$ cat src/rtl/pit_ctrl_pkg.sv
// Shared types and widths for the PIT request arbiter slice.
package pit_ctrl_pkg;

    localparam int PREFIX_W          = 64;
    localparam int META_W            = 8;
    localparam int LEN_W             = 6;
    localparam int ENTRY_W           = 11;
    localparam int META_INTEREST_BIT = 6;

    localparam int SPI_SLOT_W = PREFIX_W + LEN_W;
    localparam int FIB_SLOT_W = PREFIX_W + META_W;

    typedef enum logic [1:0] {
        IDLE  = 2'd0,
        ISSUE = 2'd1,
        WAIT  = 2'd2,
        RESP  = 2'd3
    } state_e;

    typedef enum logic {
        SIDE_SPI = 1'b0,
        SIDE_FIB = 1'b1
    } side_e;

    function automatic side_e other_side(input side_e s);
        return (s == SIDE_SPI) ? SIDE_FIB : SIDE_SPI;
    endfunction

endpackage

$ cat src/rtl/pit_req_slot.sv
// One-entry valid/ready holding register; ready simply means the slot is empty.
module pit_req_slot #(
    parameter int W = 70
) (
    input  logic         clk,
    input  logic         rst_n,
    input  logic         in_valid,
    output logic         in_ready,
    input  logic [W-1:0] in_data,
    input  logic         clear,
    output logic         full,
    output logic [W-1:0] data
);

    logic         full_r;
    logic [W-1:0] data_r;

    // Capture on handshake; release when the slot's response goes out
    always_ff @(posedge clk or negedge rst_n) begin
        if (!rst_n) begin
            full_r <= 1'b0;
            data_r <= {W{1'b0}};
        end else if (in_valid && !full_r) begin
            full_r <= 1'b1;
            data_r <= in_data;
        end else if (clear) begin
            full_r <= 1'b0;
        end
    end

    assign in_ready = ~full_r;
    assign full     = full_r;
    assign data     = data_r;

endmodule

$ cat src/rtl/pit_request_arbiter.sv
// Shares the PIT between the SPI interest path and the FIB data path, one lookup at a time.
module pit_request_arbiter
    import pit_ctrl_pkg::*;
#(
    parameter int TIMEOUT_CYCLES = 16
) (
    input  logic                clk,
    input  logic                rst_n,
    input  logic                spi_req_valid,
    output logic                spi_req_ready,
    input  logic [PREFIX_W-1:0] spi_req_prefix,
    input  logic [LEN_W-1:0]    spi_req_length,
    input  logic                fib_req_valid,
    output logic                fib_req_ready,
    input  logic [PREFIX_W-1:0] fib_req_prefix,
    input  logic [META_W-1:0]   fib_req_meta,
    output logic                pit_out_bit,
    output logic                pit_prefix_ready,
    output logic [PREFIX_W-1:0] pit_spi_prefix,
    output logic [LEN_W-1:0]    pit_spi_length,
    output logic [PREFIX_W-1:0] pit_fib_prefix,
    output logic [META_W-1:0]   pit_fib_meta,
    input  logic                pit_in_bit,
    input  logic                pit_rejected,
    input  logic [ENTRY_W-1:0]  pit_table_entry,
    input  logic                pit_interest_packet,
    output logic                spi_resp_valid,
    output logic                fib_resp_valid,
    output logic [ENTRY_W-1:0]  resp_entry,
    output logic                resp_rejected,
    output logic                resp_interest,
    output logic                resp_timeout,
    output logic                busy
);

    localparam logic [7:0] TIMEOUT_LIM = 8'(TIMEOUT_CYCLES);

    logic                  spi_full_s, fib_full_s, spi_clr_s, fib_clr_s;
    logic [SPI_SLOT_W-1:0] spi_data_s;
    logic [FIB_SLOT_W-1:0] fib_data_s;
    state_e                state_r, state_nx_s;
    side_e                 grant_r, grant_nx_s, rr_pri_r, rr_pri_nx_s;
    logic [7:0]            cnt_r;
    logic                  base_in_r, base_rej_r, prev_in_r, prev_rej_r;
    logic                  done_s, timeout_s;
    logic                  pit_out_bit_r, pit_prefix_ready_r, busy_r;
    logic                  spi_resp_valid_r, fib_resp_valid_r;
    logic [ENTRY_W-1:0]    resp_entry_r;
    logic                  resp_rejected_r, resp_interest_r, resp_timeout_r;

    assign spi_clr_s = (state_r == RESP) && (grant_r == SIDE_SPI);
    assign fib_clr_s = (state_r == RESP) && (grant_r == SIDE_FIB);

    pit_req_slot #(.W(SPI_SLOT_W)) u_spi_slot (
        .clk      (clk),
        .rst_n    (rst_n),
        .in_valid (spi_req_valid),
        .in_ready (spi_req_ready),
        .in_data  ({spi_req_length, spi_req_prefix}),
        .clear    (spi_clr_s),
        .full     (spi_full_s),
        .data     (spi_data_s)
    );

    pit_req_slot #(.W(FIB_SLOT_W)) u_fib_slot (
        .clk      (clk),
        .rst_n    (rst_n),
        .in_valid (fib_req_valid),
        .in_ready (fib_req_ready),
        .in_data  ({fib_req_meta, fib_req_prefix}),
        .clear    (fib_clr_s),
        .full     (fib_full_s),
        .data     (fib_data_s)
    );

    assign pit_spi_prefix = spi_data_s[PREFIX_W-1:0];
    assign pit_spi_length = spi_data_s[SPI_SLOT_W-1:PREFIX_W];
    assign pit_fib_prefix = fib_data_s[PREFIX_W-1:0];
    assign pit_fib_meta   = fib_data_s[FIB_SLOT_W-1:PREFIX_W];

    // Completion: a fresh rise since last cycle, or a high level against a low baseline
    always_comb begin
        done_s    = 1'b0;
        timeout_s = 1'b0;
        if (state_r == WAIT) begin
            done_s    = (pit_in_bit && (!prev_in_r || !base_in_r)) ||
                        (pit_rejected && (!prev_rej_r || !base_rej_r));
            timeout_s = !done_s && (cnt_r == TIMEOUT_LIM);
        end else begin
            done_s    = 1'b0;
            timeout_s = 1'b0;
        end
    end

    // Next state, grant selection and round-robin pointer
    always_comb begin
        state_nx_s  = state_r;
        grant_nx_s  = grant_r;
        rr_pri_nx_s = rr_pri_r;
        case (state_r)
            IDLE: begin
                if (spi_full_s && fib_full_s) begin
                    grant_nx_s = rr_pri_r;
                    state_nx_s = ISSUE;
                end else if (spi_full_s) begin
                    grant_nx_s = SIDE_SPI;
                    state_nx_s = ISSUE;
                end else if (fib_full_s) begin
                    grant_nx_s = SIDE_FIB;
                    state_nx_s = ISSUE;
                end else begin
                    state_nx_s = IDLE;
                end
                if (spi_full_s || fib_full_s) begin
                    rr_pri_nx_s = other_side(grant_nx_s);
                end else begin
                    rr_pri_nx_s = rr_pri_r;
                end
            end
            ISSUE: state_nx_s = WAIT;
            WAIT: begin
                if (done_s || timeout_s) begin
                    state_nx_s = RESP;
                end else begin
                    state_nx_s = WAIT;
                end
            end
            RESP:    state_nx_s = IDLE;
            default: state_nx_s = IDLE;
        endcase
    end

    // Sequencer state, strobes, baseline and wait counter
    always_ff @(posedge clk or negedge rst_n) begin
        if (!rst_n) begin
            state_r            <= IDLE;
            grant_r            <= SIDE_SPI;
            rr_pri_r           <= SIDE_SPI;
            pit_out_bit_r      <= 1'b0;
            pit_prefix_ready_r <= 1'b0;
            busy_r             <= 1'b0;
            base_in_r          <= 1'b0;
            base_rej_r         <= 1'b0;
            prev_in_r          <= 1'b0;
            prev_rej_r         <= 1'b0;
            cnt_r              <= 8'd0;
        end else begin
            state_r            <= state_nx_s;
            grant_r            <= grant_nx_s;
            rr_pri_r           <= rr_pri_nx_s;
            pit_out_bit_r      <= (state_nx_s == ISSUE) && (grant_nx_s == SIDE_SPI);
            pit_prefix_ready_r <= (state_nx_s == ISSUE) && (grant_nx_s == SIDE_FIB);
            busy_r             <= (state_nx_s != IDLE);
            prev_in_r          <= pit_in_bit;
            prev_rej_r         <= pit_rejected;
            if (state_r == ISSUE) begin
                base_in_r  <= pit_in_bit;
                base_rej_r <= pit_rejected;
            end
            cnt_r <= (state_r == WAIT) ? cnt_r + 8'd1 : 8'd0;
        end
    end

    // Response capture; fields hold until the next lookup finishes
    always_ff @(posedge clk or negedge rst_n) begin
        if (!rst_n) begin
            spi_resp_valid_r <= 1'b0;
            fib_resp_valid_r <= 1'b0;
            resp_entry_r     <= {ENTRY_W{1'b0}};
            resp_rejected_r  <= 1'b0;
            resp_interest_r  <= 1'b0;
            resp_timeout_r   <= 1'b0;
        end else begin
            spi_resp_valid_r <= (done_s || timeout_s) && (grant_r == SIDE_SPI);
            fib_resp_valid_r <= (done_s || timeout_s) && (grant_r == SIDE_FIB);
            if (done_s) begin
                resp_entry_r    <= pit_table_entry;
                resp_rejected_r <= pit_rejected;
                resp_interest_r <= (grant_r == SIDE_FIB) ? pit_interest_packet : 1'b0;
                resp_timeout_r  <= 1'b0;
            end else if (timeout_s) begin
                resp_entry_r    <= {ENTRY_W{1'b0}};
                resp_rejected_r <= 1'b0;
                resp_interest_r <= 1'b0;
                resp_timeout_r  <= 1'b1;
            end
        end
    end

    assign pit_out_bit      = pit_out_bit_r;
    assign pit_prefix_ready = pit_prefix_ready_r;
    assign busy             = busy_r;
    assign spi_resp_valid   = spi_resp_valid_r;
    assign fib_resp_valid   = fib_resp_valid_r;
    assign resp_entry       = resp_entry_r;
    assign resp_rejected    = resp_rejected_r;
    assign resp_interest    = resp_interest_r;
    assign resp_timeout     = resp_timeout_r;

endmodule

$ cat config.mk
export PLATFORM = ihp-sg13g2
export DESIGN_NAME = pit_request_arbiter
export DESIGN_NICKNAME = d
export VERILOG_FILES = /design/src/rtl/pit_ctrl_pkg.sv /design/src/rtl/pit_req_slot.sv /design/src/rtl/pit_request_arbiter.sv
export SDC_FILE = /design/constraint.sdc
export NUM_CORES = 1
export LEC_CHECK = 0
export BUFFER_PORTS_ARGS = -buffer_cell sg13g2_buf_2
export CAP_MARGIN = 20
export CORE_UTILIZATION = 44
export DETAILED_ROUTE_END_ITERATION = 6
export PLACE_DENSITY_LB_ADDON = 0.15
export SLEW_MARGIN = 0
export SYNTH_ARGS = -nofsm -noshare
export SYNTH_HDL_FRONTEND = slang
export SYNTH_SLANG_ARGS = --single-unit
export TNS_END_PERCENT = 1
$ cat constraint.sdc
create_clock -name clk -period 1.05 [get_ports clk]
set_input_delay 0.105 -clock clk [delete_from_list [all_inputs] [get_ports clk]]
set_output_delay 0.105 -clock clk [all_outputs]
set_load 0.05 [all_outputs]
Word-level counts from Yosys, hierarchy flattened
Index checks and enable logic that the tools add are counted.

word-level totals
  logic and storage cells = 87
  output and inout bits = 163
  register bits after elaboration = 179
  bits of input ports = 160

cells by class
  add/sub/neg operators = 1
  mux-type cells = 26
  bitwise gates (word level) = 4
  reduce and logical (&&, ||, !) cells = 30
  eq/ne operators = 5

operator list
  operator             number
  $mux 1               22
  $mux 11              2
  $logic_and 1x1->1    12
  $add 8x1->8 const B  1
  $eq 8x5->1 const B   1
  $mux 8               1
  $pmux 2 s4           1
  $reduce_bool 2->1    4
  $logic_not 1->1      7
  $logic_or 1x1->1     5
  $eq 2x1->1 const B   2
  $eq 2x2->1 const B   2
  $not 1->1            4
  $logic_not 2->1      1
  $reduce_and 2->1     1

Depth between registers and ports, before layout
Gate-level depths: netlist of the first run.

  word-level depth = 12
  mapped depth = 7
  mapped depth without buffers = 4

Modules after synthesis
A second synthesis of the first run with hierarchy kept.

second synthesis, totals
  cells, all modules = 449
  area, all modules = 13121.7 um2

modules (own cells, without submodules)
  module                      area each (um2)  cells an instance  times used  sequential area each (um2)
  pit_req_slot at u_fib_slot  5287.2           157                1           3576.2
  pit_req_slot at u_spi_slot  5125.7           153                1           3478.2
  pit_request_arbiter         2708.9           139                1           1714.6

Least setup slack after synthesis of the first run
OpenSTA, ideal clock, no wires.

  path kind = register -> register
  from = register cnt_r[2]
  to = register resp_entry_r[2], in the netlist resp_entry[2]
  setup time = 0.119 ns
  data required time = 0.931 ns
  cell stages (with the launch flop) = 7
  path buffers = 2
  arrival time = 0.910 ns
  period minus slack after synthesis = 1.029 ns
  setup slack = 0.021 ns
  cells stage by stage = dfrbpq_1 nor4_2 nand4_1 a21o_1 buf_8 buf_16 a21o_1

on the way
  longest elaborated chain between the ends = 4

ends and longest elaborated chain
  element                             line                        text
  start, declared                     pit_request_arbiter.sv:43   logic [7:0] cnt_r;
  start signal, assigned              pit_request_arbiter.sv:160  cnt_r <= (state_r == WAIT) ? cnt_r + 8'd1 : 8'd0;
  $eq 8x5->1                          pit_request_arbiter.sv:88   timeout_s = !done_s && (cnt_r == TIMEOUT_LIM);
  $logic_and 1x1->1                   pit_request_arbiter.sv:88
  $mux 1                              pit_request_arbiter.sv:85   if (state_r == WAIT) begin
  $reduce_bool 2->1 (no source line)  --
  end signal, assigned                pit_request_arbiter.sv:169  resp_entry_r <= {ENTRY_W{1'b0}};
  end signal, assigned                pit_request_arbiter.sv:177  resp_entry_r <= pit_table_entry;
  end signal, assigned                pit_request_arbiter.sv:182  resp_entry_r <= {ENTRY_W{1'b0}};
  end, declared                       pit_request_arbiter.sv:48   logic [ENTRY_W-1:0] resp_entry_r;

Every way passes these cells.
A chain may end at the register's enable or synchronous reset.

Final worst setup path of the first run
  from = input port fib_req_valid
  to = register u_fib_slot.data_r[38], in the netlist u_fib_slot.data[38]

on the way
  longest elaborated chain between the ends = 1

ends and longest elaborated chain
  element               line                       text
  start, declared       pit_request_arbiter.sv:13  input logic fib_req_valid,
  $logic_and 1x1->1     pit_req_slot.sv:23         end else if (in_valid && !full_r) begin
  end signal, assigned  pit_req_slot.sv:22         data_r <= {W{1'b0}};
  end signal, assigned  pit_req_slot.sv:25         data_r <= in_data;
  end, declared         pit_req_slot.sv:16         logic [W-1:0] data_r;

Every way passes these cells.

==> results of run 1 <==
[placed cells by master (no fill, tap or decap), types with 2 or more instances in the layout]
cell type      netlist  routed
buf_2                9     333
dfrbpq_1           179     178
dlygate4sd3_1        0     157
mux2_1             144     144
buf_8                1      50
buf_1               15      45
inv_1               18      31
a21o_1              16      16
buf_16               1      16
nor2_1              14      14
nor3_1              14      14
nand2_1              7       7
nor2b_1              6       6
nand3_1              5       5
xor2_1               4       4
a21oi_1              4       4
buf_4                1       4
xnor2_1              3       3
nand4_1              2       2
o21ai_1              2       2
[synthesized netlist by cell type (all sizes together), types with 2 or more instances]
master and instances:
xnor2 3, nand2 7, xor2 4, nor2 14
inv 18, o21ai 2, nor3 14, a21o 16
a21oi 4, nor2b 6, mux2 144, nand3 5
nand4 2, buf 27, dfrbpq 179
[state kept, by name, summed over array words and instances (netlist names), 2 cells and up]
register,cells
u_fib_slot.data,72
u_spi_slot.data,70
cnt_r,8
state_r,2
resp_entry,11
[cell families (layout without fill, tap and decap cells)]
kind of cell / count (synthesis) / after routing / synth area share (%)
AO/OA/AOI/OAI: 23 / 23 / 2.13
XOR/XNOR: 7 / 7 / 0.807
AND/OR/NAND/NOR: 53 / 53 / 3.73
flip-flops: 179 / 179 / 69.6
multiplexers: 144 / 144 / 20.7
buffers and inverters: 45 / 636 / 2.95
[cell type report]
class | count | area share [%]
multi-input cells | 227 | 17.0
flip-flops and latches | 179 | 43.3
inverters | 18 | 0.483
clock buffers | 49 | 7.42
repair buffers | 556 | 31.4
clock inverters | 13 | 0.349
[metal layers]
layer	track usage [%]	share of wire [%]	vias up
Metal5	0	0	-
Metal4	0.310	2.1	0
Metal3	16.9	44	105
Metal2	27.3	54	2824
Metal1	-	-	2888
[through the flow]
stage          power, W  setup slack [ns]  utilization, %
4_1_cts          0.0334            0.0325            72.3
2_1_floorplan    0.0223            0.0210               -
6_report         0.0336            0.0371            72.3
5_1_grt          0.0346           -0.0202            72.3
3_5_place_dp     0.0262            0.0422            57.5
3_3_place_gp     0.0261            0.0709            57.5
[worst max-delay path by stage]
stage | from | to | slack (ns) | cells after the start
final | fib_req_valid | u_fib_slot.data[38] | 0.04 | 6
after global routing | cnt_r[2] | resp_entry[9] | -0.02 | 5
after CTS | cnt_r[3] | resp_entry[7] | 0.03 | 5
after detailed placement | cnt_r[3] | resp_entry[9] | 0.04 | 5
after global placement | cnt_r[3] | resp_entry[5] | 0.07 | 5
after floorplan | cnt_r[2] | resp_entry[2] | 0.02 | 6
[worst max-delay path, stage by stage]
cell,delay (ns)
dlygate4sd3_1,0.35
buf_2,0.07
nor2b_1,0.14
buf_8,0.12
buf_1,0.22
mux2_1,0.24
[power by group through the flow]
stage	combinational, W	sequential [W]	clock [W]
2_1_floorplan	0.00283	0.0195	0
3_3_place_gp	0.0114	0.0147	0
3_5_place_dp	0.0115	0.0148	0
4_1_cts	0.0119	0.0147	0.00678
5_1_grt	0.0125	0.0150	0.00710
6_report	0.0120	0.0148	0.00677
[repair_timing]
item | CTS | global route
hold endpoints to repair | 160 | 0
endpoints found under the setup margin | 0 | 16
hold buffers | 157 | 0
resized for setup | 0 | 3
==> summary.txt, run 1 <==
Power
  – Maximum vdd drop: 0.0138 V
  – Clock power share: 20.2%
  – Net Sw Frac: 32.8%
  – P_int: 0.0226 W
  – P_sw: 0.0110 W
  – PD cells: 1660 mW/mm2
  – Sequential share of power: 44.0%
  – Logic pwr share: 35.8%
  – Leak Pwr: 725 nW

Floorplanning
  – Tap cells: 0
  – Die extent in x: 204 um
  – Die Y: 204 um
  – Die ar.: 0.0417 mm2
  – Initial core utilization: 44.9%
  – Io pins: 323
  – Num rows: 44
  – Core Box Area: 0.0280 mm2

Clock tree
  – Clk root buf: buf_8
  – Cts bufs inserted: 49
  – Clock latency at the later pin of the worst-skew pair: 0.37 ns
  – CTS sink count: 179
  – Clk pin slew, worst setup/hold paths: 0.03 ns
  – Post-CTS Setup Bufs: 0
  – Clock Path Buffers: 3
  – Max H-tree Level: 5
  – Clock tree from TritonCTS: built

Finish
  – Share of layout cells above drive strength 1: 39.0%
  – Diodes inserted: 0
  – Nets: 1,191
  – P&R area growth vs syn: 60.9%
  – Area occupied by multi-input gates: 0.00345 mm2
  – Fillers: 1,027
  – Finished Cell Area: 0.0203 mm2
  – Post-route insts no fill: 1,042
  – Storage cell area: 0.00877 mm2

Timing
  – Minimum clock period: 1.01 ns
  – Slew margin rel.: 89.8%
  – Final period utilization: 96.5%
  – Max frequency: 987 MHz
  – Final setup TNS: 0 ns
  – Final Hold Fails: 0
  – Max-fanout violation count: 1
  – Hold_ws: 0.0242 ns
  – Pins Over Slew Limit: 0
  – Max Clock Skew: 0.00635 ns
  – Slew of the pin with the lowest slew margin: 0.255 ns
  – Setup Viol. Count Final: 0
  – RSZ-0062 raised after global routing: yes

Setup path
  – Worst reg-to-reg path cell count: 5
  – Arrival time at the worst endpoint: 1.25 ns
  – CP Class: in2reg
  – Worst reg2reg path startpoint: cnt_r[2]
  – Critical Path Fanout Max: 8
  – CP Capture Type: flip-flop
  – CP Launch Type: input port
  – R2r setup slk: 0.05 ns
  – CP Data Required Time: 1.29 ns
  – R2r endpoint: resp_entry[7]

Synth
  – Synth warn: 1
  – Distinct cell type count after synthesis: 25
  – Cell taking the most area after synthesis: dfrbpq_1
  – Post-synthesis cell area: 0.0126 mm2
  – #FFs+latches synth: 179
  – Main synth FF type: dfrbpq_1
  – Syn_nets: 611
  – Top cell type's share of synthesized area: 69.6%
  – Main area contributors after synthesis: dfrbpq_1 70%, mux2_1 21%, a21o_1 1.6%, nor3_1 1.0%, buf_1 0.86%
  – Syn avg cell area: 27.9 um2
  – Post-Synthesis Cells: 451
  – Post-synthesis sequential area ratio: 69.6%

Worst hold path
  – Class of the worst hold path: in2reg
  – HP Start: spi_req_valid
  – Hold depth: 3
  – Hold Path Sink: u_spi_slot.full

Outcome
  – Failing checks: fanout limit
  – Outcome: finished, violations left

Routing
  – Metal4 wire length: 722 um
  – Vias: 5,817
  – DR WL Metal3: 15,300 um
  – Antenna-violating nets left: 0
  – Routed len/inst: 33.4 um
  – DR vias/cell: 5.58
  – DRT iter0 DRCs: 242
  – Remaining DRCs: 0
  – Wire length on Metal2: 18,800 um
  – First-pass iteration count of the detailed router: 4
  – Post-Route WL: 34,800 um

Global routing
  – Pin count of the biggest net entering global routing: 17
  – Gr usage total: 10.8%
  – Wire length of the first global-routing pass: 50,500 um
  – Vias in the first global route: 6,296
  – Initial antenna violation count: 0
  – Total grt overflow: 0

Place
  – Area after DPL: 0.0161 mm2
  – Cells after DPL: 823
  – DP Wirelength: 23,900 um
  – RePlAce Congestion: 0.592
  – Buffers on Ports: 322

Flow run
  – Max-cap violations: 0
No activity file was read; power rests on OpenSTA's default activity.
==> run 2: changes to the inputs <==
Settings changed: ABC_AREA set to 1.
==> run 2 against run 1 <==
  * The run still ends with fanout limit unresolved
  * Worst setup slack gained 0.044 ns
  * Worst hold slack gained 0.036 ns
  * Critical path depth fell by 1
  * Combinational power is 3% lower
  * Register-to-register slack better by 0.03 ns
  * Power down 1.2%
  * Critical endpoint is now cnt_r[7]
==> summary.txt, run 2 <==
Global routing
  – Pin count of the biggest net entering global routing: 17 (unchanged)
  – Metal4 Track Usage GR: 0.140% (was 0.310%)
  – Gr usage total: 10.8% (about the same)
  – Wire length of the first global-routing pass: 49,800 um (was 50,500 um)
  – Most Crowded Layer GR: Metal2 (unchanged)
  – Vias in the first global route: 6,339 (was 6,296)
  – Metal2 usage: 27.2% (was 27.3%)
  – Initial antenna violation count: 0 (unchanged)
  – GRT Metal3 Usage: 17.0% (was 16.9%)
  – Total grt overflow: 0 (unchanged)

Routing
  – Metal4 wire length: 869 um (was 722 um)
  – DR vias/cell: 5.55 (was 5.58)
  – Antenna-violating nets left: 0 (unchanged)
  – First-pass iteration count of the detailed router: 4 (unchanged)
  – Remaining DRCs: 0 (unchanged)
  – Routed len/inst: 32.1 um (was 33.4 um)
  – DR WL Metal3: 15,300 um (about the same)
  – DRT iter0 DRCs: 211 (was 242)
  – Post-Route WL: 34,000 um (was 34,800 um)
  – Wire length on Metal2: 17,800 um (was 18,800 um)
  – Vias: 5,877 (was 5,817)

Timing
  – Final Hold Fails: 0 (unchanged)
  – Post-route setup slack: 0.0809 ns (was 0.0371 ns)
  – Slew margin rel.: 89.5% (was 89.8%)
  – Slew of the pin with the lowest slew margin: 0.264 ns (was 0.255 ns)
  – Final setup TNS: 0 ns (unchanged)
  – Minimum clock period: 0.969 ns (was 1.01 ns)
  – Max Clock Skew: 0.00486 ns (was 0.00635 ns)
  – Max-fanout violation count: 1 (unchanged)
  – Max frequency: 1030 MHz (was 987 MHz)
  – Final period utilization: 92.3% (was 96.5%)
  – RSZ-0062 raised after global routing: no (was yes)
  – Pins Over Slew Limit: 0 (unchanged)
  – Setup Viol. Count Final: 0 (unchanged)

Clock tree
  – Max H-tree Level: 5 (unchanged)
  – Clk pin slew, worst setup/hold paths: 0.03 ns (about the same)
  – Clock tree from TritonCTS: built (unchanged)
  – Clock latency at the later pin of the worst-skew pair: 0.37 ns (about the same)
  – Clk root buf: buf_8 (unchanged)
  – Cts bufs inserted: 49 (unchanged)
  – CTS sink count: 179 (unchanged)
  – Clock Path Buffers: 3 (unchanged)

Floorplanning
  – Die extent in x: 204 um (about the same)
  – Tap cells: 0 (unchanged)
  – Num rows: 44 (unchanged)
  – Initial core utilization: 44.7% (was 44.9%)
  – Core Box Area: 0.0279 mm2 (was 0.0280 mm2)
  – Die Y: 204 um (about the same)
  – Die ar.: 0.0414 mm2 (was 0.0417 mm2)
  – Io pins: 323 (unchanged)

Synth
  – Synth warn: 1 (unchanged)
  – Syn avg cell area: 27.4 um2 (was 27.9 um2)
  – #FFs+latches synth: 179 (unchanged)
  – Syn_nets: 616 (was 611)
  – Top cell type's share of synthesized area: 70.2% (was 69.6%)
  – Post-synthesis sequential area ratio: 70.2% (was 69.6%)
  – Distinct cell type count after synthesis: 24 (was 25)
  – Top post-synthesis cells by count: 179 x dfrbpq_1, 142 x mux2_1, 33 x nand2_1 (was 179 x dfrbpq_1, 144 x mux2_1, 18 x inv_1)
  – Post-Synthesis Cells: 456 (was 451)
  – Post-synthesis cell area: 0.0125 mm2 (was 0.0126 mm2)
  – Most common cell in the netlist: dfrbpq_1 (unchanged)
  – Main area contributors after synthesis: dfrbpq_1 70%, mux2_1 21%, nand2_1 1.9%, nand3_1 1.2%, buf_2 1.1% (was dfrbpq_1 70%, mux2_1 21%, a21o_1 1.6%, nor3_1 1.0%, buf_1 0.86%)
  – Cell taking the most area after synthesis: dfrbpq_1 (unchanged)
  – Main synth FF type: dfrbpq_1 (unchanged)

Setup path
  – CP Launch Type: flip-flop (was input port)
  – CP Capture Type: flip-flop (unchanged)
  – CP most frequent cell: nand3_1
  – CP Class: reg2reg (was in2reg)
  – Arrival time at the worst endpoint: 1.22 ns (was 1.25 ns)
  – Critical Path Fanout Max: 5 (was 8)
  – Worst path slowest cell: dfrbpq_1 (was dlygate4sd3_1)
  – Cell Chain, Critical Path: nand3_1 > nor3_2 > nand3_1 > nand2b_2 > nor2b_2 (was dlygate4sd3_1 > buf_2 > nor2b_1 > buf_8 > buf_1 > mux2_1)
  – CP Data Required Time: 1.30 ns (was 1.29 ns)
  – Max incr delay on CP: 0.21 ns (was 0.35 ns)

Worst hold path
  – Class of the worst hold path: in2async (was in2reg)

Power
  – Leak Pwr: 721 nW (was 725 nW)
  – Maximum vdd drop: 0.0175 V (was 0.0138 V)
  – PD cells: 1650 mW/mm2 (was 1660 mW/mm2)
  – Total Power: 0.0332 W (was 0.0336 W)

Finish
  – Post-route insts no fill: 1,058 (was 1,042)
  – Share of layout cells above drive strength 1: 38.5% (was 39.0%)
  – P&R area growth vs syn: 60.8% (was 60.9%)
  – Nets: 1,207 (was 1,191)
  – Most frequent cells in the layout: 338 x buf_2, 179 x dfrbpq_1, 156 x dlygate4sd3_1, 142 x mux2_1, 54 x buf_1 (was 333 x buf_2, 178 x dfrbpq_1, 157 x dlygate4sd3_1, 144 x mux2_1, 50 x buf_8)
  – Diodes inserted: 0 (unchanged)
  – Largest register FFs: 72 (unchanged)
  – Commonest non-fill, non-tap cell in the layout: buf_2 (unchanged)

Flow run
  – Max-cap violations: 0 (unchanged)

Place
  – Buffers on Ports: 322 (unchanged)
  – Cells after DPL: 838 (was 823)
  – RePlAce Congestion: 0.609 (was 0.592)
  – Worst slack at placement: 0.0122 ns (was 0.0422 ns)
  – DP Wirelength: 23,900 um (about the same)

Outcome
  – Outcome: finished, violations left (unchanged)
  – Failing checks: fanout limit (unchanged)
[run 2: cell types whose count changed in the layout (fill, tap and decap cells not counted), sizes merged, moves of 3 or more]
cell   change
nand2     +28
a21o      -16
nand3     +12
nor3       -6
buf        +5
nor2       +4
nor2b      -4
xor2       -4
o21ai      +3
xnor2      -3
[run 2: worst paths after layout]
| kind | cells after the start | start | slack, ns | end |
|---|---|---|---|---|
| setup / recovery | 5 | cnt_r[0] | 0.08 | cnt_r[7] |
| hold / removal | 2 | rst_n | 0.06 | u_fib_slot.data[28] |
| setup reg to reg | 5 | cnt_r[0] | 0.08 | cnt_r[7] |
| hold reg to reg | 2 | rr_pri_r | 0.29 | rr_pri_r |
| max in group asynchronous | 4 | rst_n | 0.48 | u_spi_slot.data[42] |
| min in group clk | 4 | spi_req_valid | 0.14 | u_spi_slot.data[6] |
[run 2: logic make-up after synthesis]
| group | count (synthesis) | share of synthesized area [%] |
|---|---|---|
| and+or+nand+nor | 87 | 5.78 |
| AOI/OAI and AO/OA | 12 | 0.885 |
| buffers and inverters | 36 | 2.54 |
| muxes | 142 | 20.6 |
| DFF | 179 | 70.2 |
[run 2: cell type report]
type	count	area [um2]
multi-input cells	241	3410
flip-flops and latches	179	8770
clock buffers	49	1500
inverters	16	99.8
fillers	1062	7850
clock inverters	13	70.8
repair buffers	560	6230
[run 2: where the power goes]
part	switching [W]	total [W]	internal [W]
Clock	0.00218	0.00674	0.00455
Combinational	0.00746	0.0116	0.00416
Sequential	0.00120	0.0148	0.0136
Total	0.0108	0.0332	0.0223
[run 2: repair_timing]
item,in CTS,in global routing
hold buffers,156,0
endpoints found under the setup margin,6,35
endpoints found under the hold margin,159,0
resized for setup,1,7
setup buffers,0,2
pin swaps,0,1
[run 2: layer usage]
metal | vias to the layer above | part of all wire, %
Metal4 | 4 | 2.6
Metal5 | - | 0.041
Metal3 | 112 | 45
Metal2 | 2852 | 52
Metal1 | 2909 | -
[run 2: critical path: cells and delay by family, from the launching register on]
kind             cells  cell delay, ns
DFF                  1            0.21
and+or+nand+nor      5            0.63
[run 2: per-stage QoR]
step	area, um2	util [%]	hold WS [ns]
after global placement	15900	56.9	0.213
final	20100	71.9	0.0597
after global routing	20100	71.9	0.0490
after floorplan	12500	-	0.137
after CTS	20000	71.7	0.0530
after detailed placement	15900	56.9	0.213
==> run 3: changes to the inputs <==
Settings changed: CTS_BUF_LIST set to sg13g2_buf_16, TNS_END_PERCENT 1 to 5.
==> run 3 against run 2 <==
  * The run still ends with fanout limit unresolved
  * Via count shrank 8.4%
  * Critical endpoint is now resp_entry[1]
  * Utilization shrank 0.42 points
  * Clock skew grew 0.0015 ns
  * Maximum frequency shrank 5.5%
  * Die area is the same
  * First-iteration DRC count grew 6.2%
  * Clock-buffer cell count is the same
  * Global-route usage shrank 0.85 points
  * Power grew 7.2%
  * Non-clock buffer count shrank 49
  * Highest routed layer is now Metal4
==> summary.txt, run 3 (synthesis gave the netlist of run 2 again) <==
Setup path
  – Max incr delay on CP: 0.36 ns (was 0.21 ns)
  – Critical Path Fanout Max: 4 (was 5)
  – CP top delay family: buffers and inverters (was simple AND/OR/NAND/NOR gates)
  – CP Capture Type: flip-flop (unchanged)
  – Critical path depth: 10 (was 5)
  – R2r setup slk: 0.09 ns (was 0.08 ns)
  – CP Launch Type: input port (was flip-flop)
  – Worst reg2reg path startpoint: u_spi_slot.full (was cnt_r[0])
  – WP buf/inv: 5 (was 0)
  – CP Class: in2reg (was reg2reg)
  – R2r endpoint: u_spi_slot.data[23] (was cnt_r[7])
  – CP Data Required Time: 1.21 ns (was 1.30 ns)
  – Cell Chain, Critical Path: dlygate4sd3_1 > buf_2 > inv_1 > a21oi_1 > or2_1 > nand2_2 > buf_1 > buf_1 > nand3_1 > nand2_2 (was nand3_1 > nor3_2 > nand3_1 > nand2b_2 > nor2b_2)
  – Worst reg-to-reg path cell count: 5 (unchanged)
  – Worst path slowest cell: dlygate4sd3_1 (was dfrbpq_1)
  – Arrival time at the worst endpoint: 1.19 ns (was 1.22 ns)

Global routing
  – Wire length of the first global-routing pass: 46,200 um (was 49,800 um)
  – Total grt overflow: 0 (unchanged)
  – Pin count of the biggest net entering global routing: 17 (unchanged)
  – Metal4 Track Usage GR: 0.0861% (was 0.140%)
  – Metal2 usage: 24.6% (was 27.2%)
  – Initial antenna violation count: 0 (unchanged)
  – Most Crowded Layer GR: Metal2 (unchanged)
  – Gr usage total: 9.96% (was 10.8%)
  – Vias in the first global route: 5,967 (was 6,339)
  – GRT Metal3 Usage: 16.1% (was 17.0%)

Worst hold path
  – Class of the worst hold path: in2reg (was in2async)
  – Hold depth: 2
  – HP Start: fib_req_prefix[48]
  – Hold Path Sink: u_fib_slot.data[48]

Finish
  – Most frequent cells in the layout: 340 x buf_2, 179 x dfrbpq_1, 142 x mux2_1, 103 x dlygate4sd3_1, 57 x buf_1 (was 338 x buf_2, 179 x dfrbpq_1, 156 x dlygate4sd3_1, 142 x mux2_1, 54 x buf_1)
  – Diodes inserted: 0 (unchanged)
  – Commonest non-fill, non-tap cell in the layout: buf_2 (unchanged)
  – Post-route insts no fill: 1,009 (was 1,058)
  – P&R area growth vs syn: 59.8% (was 60.8%)
  – Core utilization of the finished layout: 71.5% (was 71.9%)
  – Largest register FFs: 72 (unchanged)
  – Nets: 1,158 (was 1,207)
  – Share of layout cells above drive strength 1: 40.5% (was 38.5%)

Clock tree
  – CTS sink count: 179 (unchanged)
  – Clk root buf: buf_16 (was buf_8)
  – Clock latency at the later pin of the worst-skew pair: 0.28 ns (was 0.37 ns)
  – Cts bufs inserted: 49 (unchanged)
  – Clk pin slew, worst setup/hold paths: 0.02 ns (was 0.03 ns)
  – Clock Path Buffers: 3 (unchanged)
  – Max H-tree Level: 5 (unchanged)
  – Clock tree from TritonCTS: built (unchanged)

Place
  – DP Wirelength: 23,900 um (unchanged)
  – RePlAce Congestion: 0.609 (unchanged)
  – Buffers on Ports: 322 (unchanged)
  – Cells after DPL: 838 (unchanged)

Outcome
  – Outcome: finished, violations left (unchanged)
  – Failing checks: fanout limit (unchanged)

Routing
  – Vias: 5,381 (was 5,877)
  – Wire length on Metal2: 16,800 um (was 17,800 um)
  – Metal4 wire length: 459 um (was 869 um)
  – First-pass iteration count of the detailed router: 4 (unchanged)
  – DR vias/cell: 5.33 (was 5.55)
  – DRT iter0 DRCs: 224 (was 211)
  – Antenna-violating nets left: 0 (unchanged)
  – DR WL Metal3: 14,500 um (was 15,300 um)
  – Routed len/inst: 31.5 um (was 32.1 um)
  – Remaining DRCs: 0 (unchanged)
  – Post-Route WL: 31,800 um (was 34,000 um)

Timing
  – Final setup TNS: 0 ns (unchanged)
  – Minimum clock period: 1.02 ns (was 0.969 ns)
  – Final period utilization: 97.6% (was 92.3%)
  – Final Hold Fails: 0 (unchanged)
  – Hold_ws: 0.0181 ns (was 0.0597 ns)
  – Max frequency: 976 MHz (was 1030 MHz)
  – Pins Over Slew Limit: 0 (unchanged)
  – Max Clock Skew: 0.00637 ns (was 0.00486 ns)
  – Slew of the pin with the lowest slew margin: 0.264 ns (about the same)
  – Slew margin rel.: 89.5% (about the same)
  – Max-fanout violation count: 1 (unchanged)
  – RSZ-0062 raised after global routing: yes (was no)
  – Setup Viol. Count Final: 0 (unchanged)

Floorplanning
  – Die Y: 204 um (unchanged)
  – Num rows: 44 (unchanged)
  – Tap cells: 0 (unchanged)
  – Die ar.: 0.0414 mm2 (unchanged)
  – Initial core utilization: 44.7% (unchanged)
  – Core Box Area: 0.0279 mm2 (unchanged)
  – Die extent in x: 204 um (unchanged)
  – Io pins: 323 (unchanged)

Power
  – PD cells: 1780 mW/mm2 (was 1650 mW/mm2)
  – Maximum vdd drop: 0.0153 V (was 0.0175 V)
  – Leak Pwr: 731 nW (was 721 nW)

Flow run
  – Max-cap violations: 0 (unchanged)
[run 3: metal layers]
metal   vias up  share of wire [%]
Metal1     2820                  -
Metal2     2495                 53
Metal3       66                 46
Metal4        0                1.4
Metal5        -                  0
[run 3: area by class of cell]
cell class | instances | area (um2)
Clock buffer | 49 | 2220
Clock inverter | 13 | 70.8
Fill cell | 1076 | 7970
Timing Repair Buffer | 511 | 5390
Inverter | 16 | 99.8
Multi-Input combinational cell | 241 | 3410
Sequential cell | 179 | 8770
[run 3: how the worst max path moves through the flow]
stage                     from                  end  slack [ns]
6_report          pit_rejected        resp_entry[1]        0.03
5_1_grt           pit_rejected        resp_entry[1]       -0.02
4_1_cts        u_fib_slot.full  u_fib_slot.data[44]        0.04
3_5_place_dp   u_fib_slot.full  u_fib_slot.data[59]        0.01
3_3_place_gp   u_fib_slot.full  u_fib_slot.data[53]        0.04
2_1_floorplan  u_spi_slot.full   u_spi_slot.data[0]        0.08
[run 3: stage by stage]
stage / worst slack, ns / total power, W / area (um2)
2_1_floorplan: 0.0838 / 0.0222 / 12500
3_3_place_gp: 0.0403 / 0.0258 / 15900
3_5_place_dp: 0.0122 / 0.0259 / 15900
4_1_cts: 0.0448 / 0.0355 / 19700
5_1_grt: -0.0239 / 0.0367 / 20000
6_report: 0.0250 / 0.0355 / 20000
[run 3: timing repair]
action | CTS | global route
hold buffers | 88 | 15
pin swaps | 1 | 1
setup endpoints to repair | 2 | 31
gates resized for setup | 1 | 8
endpoints found under the hold margin | 90 | 15
setup buffers | 3 | 3
[run 3: power breakdown]
group | internal [W] | switching, W
registers | 0.0136 | 0.00116
logic | 0.00405 | 0.00740
clock network | 0.00679 | 0.00252
